File: src/rtl/exme_reg.sv
// EX/MEM pipeline register with a memory-handshake stall FSM.
// A valid memory instruction raises ExMe_out_mem_en for its first cycle only.
// The register then freezes until mem_done, while stall holds the upstream stages.
module exme_reg (
  input  logic        clk,
  input  logic        rst_n,   // active-high asynchronous reset, despite the name
  input  logic [31:0] Ex_alu_out,
  input  logic [31:0] Ex_reg_2,
  input  logic        Ex_mem_wrt,
  input  logic        Ex_mem_en,
  input  logic        Ex_reg_wrt,
  input  logic        Ex_mem_to_reg,
  input  logic [4:0]  Ex_rd,
  input  logic        Ex_valid,
  input  logic        flush,
  input  logic        mem_done,
  output logic [31:0] ExMe_out_alu_out,
  output logic [31:0] ExMe_out_reg_2,
  output logic        ExMe_out_mem_wrt,
  output logic        ExMe_out_reg_wrt,
  output logic        ExMe_out_mem_to_reg,
  output logic [4:0]  ExMe_out_rd,
  output logic        ExMe_out_valid,
  output logic        ExMe_out_mem_en,
  output logic        stall,
  output logic [15:0] stall_cnt
);

  typedef enum logic {IDLE = 1'b0, WAIT = 1'b1} state_t;

  state_t state;
  logic   liveIn;

  // A bubble is loaded when the execute stage is empty or being flushed.
  assign liveIn = Ex_valid & ~flush;

  // Stall while a request is outstanding (its first cycle or WAIT) and not yet done.
  assign stall = (ExMe_out_mem_en | (state == WAIT)) & ~mem_done;

  // Pipeline register: load on every unstalled edge, hold while stalled.
  always_ff @(posedge clk or posedge rst_n) begin
    if (rst_n) begin
      ExMe_out_alu_out    <= '0;
      ExMe_out_reg_2      <= '0;
      ExMe_out_mem_wrt    <= 1'b0;
      ExMe_out_reg_wrt    <= 1'b0;
      ExMe_out_mem_to_reg <= 1'b0;
      ExMe_out_rd         <= '0;
      ExMe_out_valid      <= 1'b0;
    end else if (!stall) begin
      ExMe_out_alu_out    <= liveIn ? Ex_alu_out : 32'd0;
      ExMe_out_reg_2      <= liveIn ? Ex_reg_2   : 32'd0;
      ExMe_out_mem_wrt    <= liveIn & Ex_mem_wrt;
      ExMe_out_reg_wrt    <= liveIn & Ex_reg_wrt;
      ExMe_out_mem_to_reg <= liveIn & Ex_mem_to_reg;
      ExMe_out_rd         <= liveIn ? Ex_rd : 5'd0;
      ExMe_out_valid      <= liveIn;
    end
  end

  // Handshake FSM; mem_en is a registered one-cycle request pulse.
  // A stalled edge always leaves the first cycle, so the pulse clears there;
  // an unstalled edge loads the next instruction's request with no dead cycle.
  always_ff @(posedge clk or posedge rst_n) begin
    if (rst_n) begin
      state           <= IDLE;
      ExMe_out_mem_en <= 1'b0;
    end else begin
      ExMe_out_mem_en <= stall ? 1'b0 : (liveIn & Ex_mem_en);
      case (state)
        IDLE:    if (ExMe_out_mem_en && !mem_done) state <= WAIT;
        WAIT:    if (mem_done) state <= IDLE;
        default: state <= IDLE;
      endcase
    end
  end

  // Saturating count of stalled edges.
  always_ff @(posedge clk or posedge rst_n) begin
    if (rst_n)
      stall_cnt <= '0;
    else if (stall && stall_cnt != 16'hFFFF)
      stall_cnt <= stall_cnt + 16'd1;
  end

endmodule

File: config.mk
export PLATFORM = asap7
export DESIGN_NAME = exme_reg
export DESIGN_NICKNAME = d
export VERILOG_FILES = /design/src/rtl/exme_reg.sv
export SDC_FILE = /design/constraint.sdc
export NUM_CORES = 1
export LEC_CHECK = 0
export BUFFER_PORTS_ARGS = -buffer_cell BUFx2_ASAP7_75t_R
export CORE_ASPECT_RATIO = 1.25
export CORE_MARGIN = 2.5
export CORE_UTILIZATION = 35
export CORNER = BC
export CTS_CLUSTER_SIZE = 8
export DETAILED_ROUTE_END_ITERATION = 8
export PLACE_DENSITY = 0.68
export SYNTH_ARGS = -nofsm -noshare
export SYNTH_HDL_FRONTEND = slang
export SYNTH_SLANG_ARGS = --single-unit
File: constraint.sdc
# times in ps, capacitances in fF
create_clock -name clk -period 380 [get_ports clk]
set_clock_uncertainty 15 [all_clocks]
set_input_delay 0 -clock clk [delete_from_list [all_inputs] [get_ports clk]]
set_output_delay 0 -clock clk [all_outputs]
set_load 10 [all_outputs]
==> results of run 1 <==
[cells in the mapped netlist]
library cell and n:
TIEHIx1 1, NOR3x1 1, AND4x1 1, OR4x1 8, OA21x2 1, NOR2x1 3, AND2x2 2, OAI21x1 1
XNOR2x2 8, INVx1 93, XNOR2x1 3, AO21x1 2, NAND2x1 1, DFFASRHQNx1 91, AO22x1 72, OR5x1 1
AND3x1 2, AOI21x1 2, OR2x2 2, BUFx2 17, OR4x2 1, OR3x1 9
[logic make-up (layout without fill, tap and decap cells)]
family,count (synthesis),count (layout)
buffers and inverters,110,584
DFF,91,91
AOI/OAI and AO/OA,78,78
and+or+nand+nor,31,31
xor gates and xnor gates,11,11
other,1,91
[critical path: stages, from the launching register on]
cell	delay [ps]
DFFASRHQNx1	45
AO21x1	29
INVx1	62
BUFx3	48
BUFx2	37
[power by group]
group          total [mW]  internal (mW)  switching (mW)
Combinational       0.357          0.138           0.218
Sequential          0.320          0.292          0.0283
Clock               0.237          0.102           0.134
[final cells by class]
| cell class | count | area (sq um) |
|---|---|---|
| fill | 698 | 56.2 |
| tie | 91 | 3.98 |
| sequential | 91 | 34.5 |
| clock buffer | 11 | 1.39 |
| inverter | 93 | 4.08 |
| tap | 102 | 2.97 |
| multi-input combinational | 120 | 14.9 |
| timing repair buffer | 475 | 34.7 |
| clock inverter | 5 | 0.481 |
[worst max-delay path by stage]
stage               slack, ps                        endpoint                      start  cells after the start
floorplan                 181       stall_cnt[13]$_DFFE_PP0P_   stall_cnt[4]$_DFFE_PP0P_                      4
global placement          137  ExMe_out_reg_2[25]$_DFFE_PP0N_  ExMe_out_mem_en$_DFF_PP0_                      4
detailed placement        131  ExMe_out_reg_2[23]$_DFFE_PP0N_  ExMe_out_mem_en$_DFF_PP0_                      4
CTS                        83                           stall  ExMe_out_mem_en$_DFF_PP0_                      4
global route               70                           stall  ExMe_out_mem_en$_DFF_PP0_                      4
finish                     86                           stall  ExMe_out_mem_en$_DFF_PP0_                      4
[metal layers]
metal / track usage [%] / wire length [um] / vias up / share of wire [%]
M7: 0 / 0 / - / 0
M2: 11.6 / 572 / 2876 / 29
M5: 4.16 / 159 / 0 / 8.0
M6: 0 / 0 / 0 / 0
M1: - / - / 2068 / -
M4: 3.37 / 214 / 118 / 11
M3: 13.2 / 1050 / 421 / 53
==> results.py, run 1 <==
metrics = {
    "status": {
        "status": "finished with violations",
        "violations": "negative hold slack",
    },
    "drt": {
        "drtIter0Drc": 113,
        "ant_nets": 0,
        "via_count": 5483,
        "dr.pass1.iters": 4,
        "drc": 0,
        "wl_per_cell_um": 2.02,
        "wl_um": 2000,
        "vias_per_cell": 5.55,
    },
    "finish": {
        "nets": 959,
        "n_antenna_cell": 0,
        "area_growth_pct": 77.3,
        "reg_top3": "ExMe_out_alu_out: 32 flops, ExMe_out_reg_2: 32 flops, stall_cnt: 16 flops",
        "finalNonFillerCells": 988,
        "finalInstanceArea_sq_um": 97.0,
        "layout_common_cells": "BUFx2 (472), INVx1 (92), DFFASRHQNx1 (91), TIEHIx1 (91), AO22x1 (72)",
        "drive_above_1_share_pct": 57.1,
        "fin_util_pct": 63.3,
        "layout_commonest_cell": "BUFx2",
    },
    "timing": {
        "worst_slew_pin_slew_ps": 191,
        "min_period_ps": 294,
        "rsz0062_at_grt": "false",
        "slew_viol_final": 0,
        "fmax_ghz": 3.41,
        "tns_ps": 0,
        "finalSetupViolCount": 0,
        "period_share_pct": 77.3,
        "slew_headroom_pct": 40.4,
        "hold-worst-slack_ps": -17.9,
        "layout_setup_ws_ps": 86.4,
        "final_hold_viol_count": 35,
    },
    "min_path": {
        "hold_depth": 5,
        "hold_path.class": "input pin to flop",
        "holdPathEnd": "ExMe_out_alu_out[5]$_DFFE_PP0N_",
        "hold_path_startpoint": "Ex_alu_out[5]",
    },
    "logic_synthesis": {
        "synth-simple-area-share_pct": 5.44,
        "synth.yosys.seq_area_share_pct": 63.1,
        "ys_top_cells_by_area": "DFFASRHQNx1 (63%), AO22x1 (17%), INVx1 (7.4%), XNOR2x2 (2.3%), BUFx2 (2.3%)",
        "synth_cell_type_count": 22,
        "synth_top_area_share_pct": 63.1,
        "synthCells": 322,
        "avgSynthCellArea_sq_um": 0.170,
        "yosys_warnings": 1,
        "ys_seq_elements": 91,
        "synth_area_sq_um": 54.7,
        "synth_fa_ha_area_share_pct": 0,
        "synth_compound_area_share_pct": 18.4,
        "synth_comb_area_leader": "compound AO/OA/AOI/OAI gates",
        "synth_top_area_cell": "DFFASRHQNx1",
        "synth_xor_area_share_pct": 3.30,
    },
    "grt": {
        "grt-ovfl-total": 0,
        "grt_util_all_layers_pct": 6.57,
        "grt_pass1_wl_um": 2530,
        "grt_pass1_vias": 4623,
        "grt_max_degree": 57,
    },
    "worst_setup_path": {
        "r2r-end": "ExMe_out_alu_out[11]$_DFFE_PP0N_",
        "setup.worst_path.start_class": "flop",
        "crit_type": "flop to output port",
        "worstPathArrival_ps": 279,
        "r2r_cells": 5,
        "reg2reg_from": "ExMe_out_mem_en$_DFF_PP0_",
        "end_kind": "output port",
        "rrSetupSlack_ps": 110,
        "worstPathRequired_ps": 365,
        "cp_max_fo": 47,
    },
    "floorplan": {
        "die_area_sq_um": 307,
        "rows": 51,
        "die_y_um": 19.0,
        "start_util_pct": 35.7,
        "core-area_sq_um": 153,
        "pin_count": 169,
        "chipWidth_um": 16.2,
    },
    "placed_design": {
        "dp.cells": 668,
        "pre_cts_ws_ps": 131,
        "place_area_sq_um": 73.0,
        "finalWeightedCongestion": 0.558,
        "io_buffers": 168,
        "dp_hpwl_um": 1230,
    },
    "clocking": {
        "post-cts-setup-buffers": 0,
        "cts_tree": "built",
        "cts_root_buffer": "BUFx4",
        "holdBufCountCts": 138,
        "ctsHtreeMaxLevel": 3,
        "clockBufferDepth": 2,
        "cts_buffers": 9,
        "clk_latency_ps": 50,
        "cts_sinks": 91,
        "cts_resized": 0,
        "clk_pin_slew_ps": 21,
    },
    "power_and_ir_drop": {
        "p_total_mw": 0.913,
        "power.leakage_nw": 43.4,
        "powerDensity_nw_per_um2": 9420,
        "peakVddDrop_uv": 3880,
    },
    "job": {
        "drv_cap": 0,
    },
}
Power figures use the tool's default switching activity.
==> run 2: changes to the inputs <==
--- a/config.mk
+++ b/config.mk
@@ -12,7 +12,7 @@
 export CORNER = BC
 export CTS_CLUSTER_SIZE = 8
 export DETAILED_ROUTE_END_ITERATION = 8
-export PLACE_DENSITY = 0.68
+export PLACE_DENSITY = 0.7
 export SYNTH_ARGS = -nofsm -noshare
 export SYNTH_HDL_FRONTEND = slang
 export SYNTH_SLANG_ARGS = --single-unit
==> constraint.sdc (replaced) <==
# times in ps, capacitances in fF
create_clock -name clk -period 262 [get_ports clk]
set_clock_uncertainty 15 [all_clocks]
set_input_delay 0 -clock clk [delete_from_list [all_inputs] [get_ports clk]]
set_output_delay 0 -clock clk [all_outputs]
set_load 10 [all_outputs]
==> run 2 against run 1 <==
The run still ends with negative hold slack unresolved. Die area did not move. Worst hold slack improved by 0.69 ps. Final cell count increased by 0.20%. Critical endpoint is now ExMe_out_alu_out[27]$_DFFE_PP0N_. Largest power group unchanged.
==> results.py, run 2 (synthesis results as in run 1) <==
metrics = {
    "timing": {
        "hold-worst-slack_ps": -17.3,
        "final_hold_viol_count": 37,
        "period_share_pct": 91.2,
        "rsz0062_at_grt": "false",
        "slew_headroom_pct": 51.4,
        "min_period_ps": 239,
        "finalSetupViolCount": 0,
        "slew_viol_final": 0,
        "worst_slew_pin_slew_ps": 155,
        "tns_ps": 0,
        "fmax_ghz": 4.19,
    },
    "worst_setup_path": {
        "cp_max_fo": 74,
        "rrSetupSlack_ps": 23,
        "crit_end": "ExMe_out_alu_out[27]$_DFFE_PP0N_",
        "r2r-end": "ExMe_out_alu_out[27]$_DFFE_PP0N_",
        "setup.worst_path.start_class": "flop",
        "startpoint": "ExMe_out_mem_en$_DFF_PP0_",
        "end_kind": "flop",
        "reg2reg_from": "ExMe_out_mem_en$_DFF_PP0_",
        "r2r_cells": 5,
        "crit_type": "flop to flop",
        "worstPathArrival_ps": 268,
        "worstPathRequired_ps": 291,
    },
    "power_and_ir_drop": {
        "pwr-share-clk_pct": 24.7,
        "comb_power_share_pct": 39.9,
        "swShare_pct": 40.7,
        "switchingPower_mw": 0.534,
        "power.leakage_nw": 43.6,
        "powerDensity_nw_per_um2": 13500,
        "peakVddDrop_uv": 5660,
        "seqPwrFrac_pct": 35.4,
        "p_int_mw": 0.777,
    },
    "finish": {
        "fin_util_pct": 63.4,
        "n_antenna_cell": 0,
        "nets": 961,
        "layout_commonest_cell": "BUFx2",
        "reg_top3": "ExMe_out_alu_out: 32 flops, ExMe_out_reg_2: 32 flops, stall_cnt: 16 flops",
        "num-fill-cells": 609,
        "layout_common_cells": "BUFx2 (474), INVx1 (92), DFFASRHQNx1 (91), TIEHIx1 (91), AO22x1 (72)",
        "drive_above_1_share_pct": 57.2,
        "area_growth_pct": 77.6,
    },
    "clocking": {
        "ctsHtreeMaxLevel": 3,
        "clk_latency_ps": 49,
        "cts_tree": "built",
        "cts_resized": 0,
        "clk_pin_slew_ps": 22,
        "cts_sinks": 91,
        "cts_root_buffer": "BUFx4",
        "clockBufferDepth": 2,
        "cts_buffers": 9,
        "post-cts-setup-buffers": 0,
    },
    "floorplan": {
        "start_util_pct": 35.7,
        "die_y_um": 19.0,
        "die_area_sq_um": 307,
        "rows": 51,
        "pin_count": 169,
        "core-area_sq_um": 153,
        "chipWidth_um": 16.2,
    },
    "drt": {
        "wl_m2_um": 581,
        "wl_m3_um": 1010,
        "via_count": 5572,
        "vias_per_cell": 5.63,
        "drtIter0Drc": 104,
        "m4_wirelength_um": 242,
        "wl_um": 1970,
        "ant_nets": 0,
        "wl_per_cell_um": 1.98,
        "dr.pass1.iters": 4,
        "drc": 0,
    },
    "grt": {
        "grt-ovfl-total": 0,
        "grt_pass1_wl_um": 2460,
        "grt_util_all_layers_pct": 6.25,
        "grt_max_degree": 78,
        "grt_pass1_vias": 4565,
    },
    "status": {
        "status": "finished with violations",
        "violations": "negative hold slack",
    },
    "placed_design": {
        "finalWeightedCongestion": 0.534,
        "dp_hpwl_um": 1150,
        "io_buffers": 168,
    },
    "min_path": {
        "hold_path.class": "input pin to flop",
    },
    "job": {
        "drv_cap": 0,
    },
}
-- run 2: changes by cell type in the layout (fill, tap and decap cells not counted), sizes merged --
cell  previous run  this run
BUF            486       490
INV             98        96
-- run 2: per-stage QoR --
step	hold slack (ps)	cells	cell area [sq um]	worst slack, ps	power [mW]
floorplan	-13.1	412	58.6	62.8	0.784
global placement	-1.50	670	73.2	58.2	0.886
detailed placement	-1.24	670	73.2	53.3	0.891
CTS	-54.3	824	85.1	37.8	1.25
global route	-18.9	990	97.2	34.3	1.35
finish	-17.3	990	97.2	23.1	1.31
-- run 2: worst min-delay path by stage --
stage,startpoint,endpoint,slack (ps),cells past startpoint
2_1_floorplan,Ex_alu_out[0],ExMe_out_alu_out[0]$_DFFE_PP0N_,-13,1
3_3_place_gp,Ex_alu_out[10],ExMe_out_alu_out[10]$_DFFE_PP0N_,-1,2
3_5_place_dp,Ex_alu_out[6],ExMe_out_alu_out[6]$_DFFE_PP0N_,-1,2
4_1_cts,Ex_reg_2[25],ExMe_out_reg_2[25]$_DFFE_PP0N_,-54,2
5_1_grt,Ex_reg_2[7],ExMe_out_reg_2[7]$_DFFE_PP0N_,-19,5
6_report,Ex_reg_2[25],ExMe_out_reg_2[25]$_DFFE_PP0N_,-17,5
-- run 2: cell type report --
cell class	instances	area, sq um	area share (%)
tie	91	3.98	4.10
timing repair buffer	477	35.0	36.0
multi-input combinational	120	14.9	15.3
clock inverter	3	0.233	0.240
clock buffer	13	1.53	1.58
tap	102	2.97	3.06
inverter	93	4.08	4.20
sequential	91	34.5	35.5
-- run 2: critical path: stages (launching register included) --
cell	delay, ps
DFFASRHQNx1	45
AO21x1	29
AND3x1	20
BUFx6f	18
AO22x1	44
BUFx2	15
-- run 2: repair_timing --
action / in CTS / in global routing
hold endpoints to repair: 148 / 108
hold buffers: 138 / 166
endpoints found under the setup margin: 0 / 0
-- run 2: per-layer routing --
metal  up-vias  track usage (%)  share of wire [%]
M1        2070                -                  -
M2        2931             11.1                 30
M3         453             12.7                 52
M4         118             4.13                 12
M5           0             2.79                6.5
M6           0                0                  0
M7           -                0                  0
-- run 2: power groups by stage --
stage	clock [mW]	combinational, mW	sequential (mW)
2_1_floorplan	0	0.314	0.470
3_3_place_gp	0	0.414	0.472
3_5_place_dp	0	0.416	0.475
4_1_cts	0.327	0.461	0.464
5_1_grt	0.341	0.539	0.467
6_report	0.323	0.523	0.464
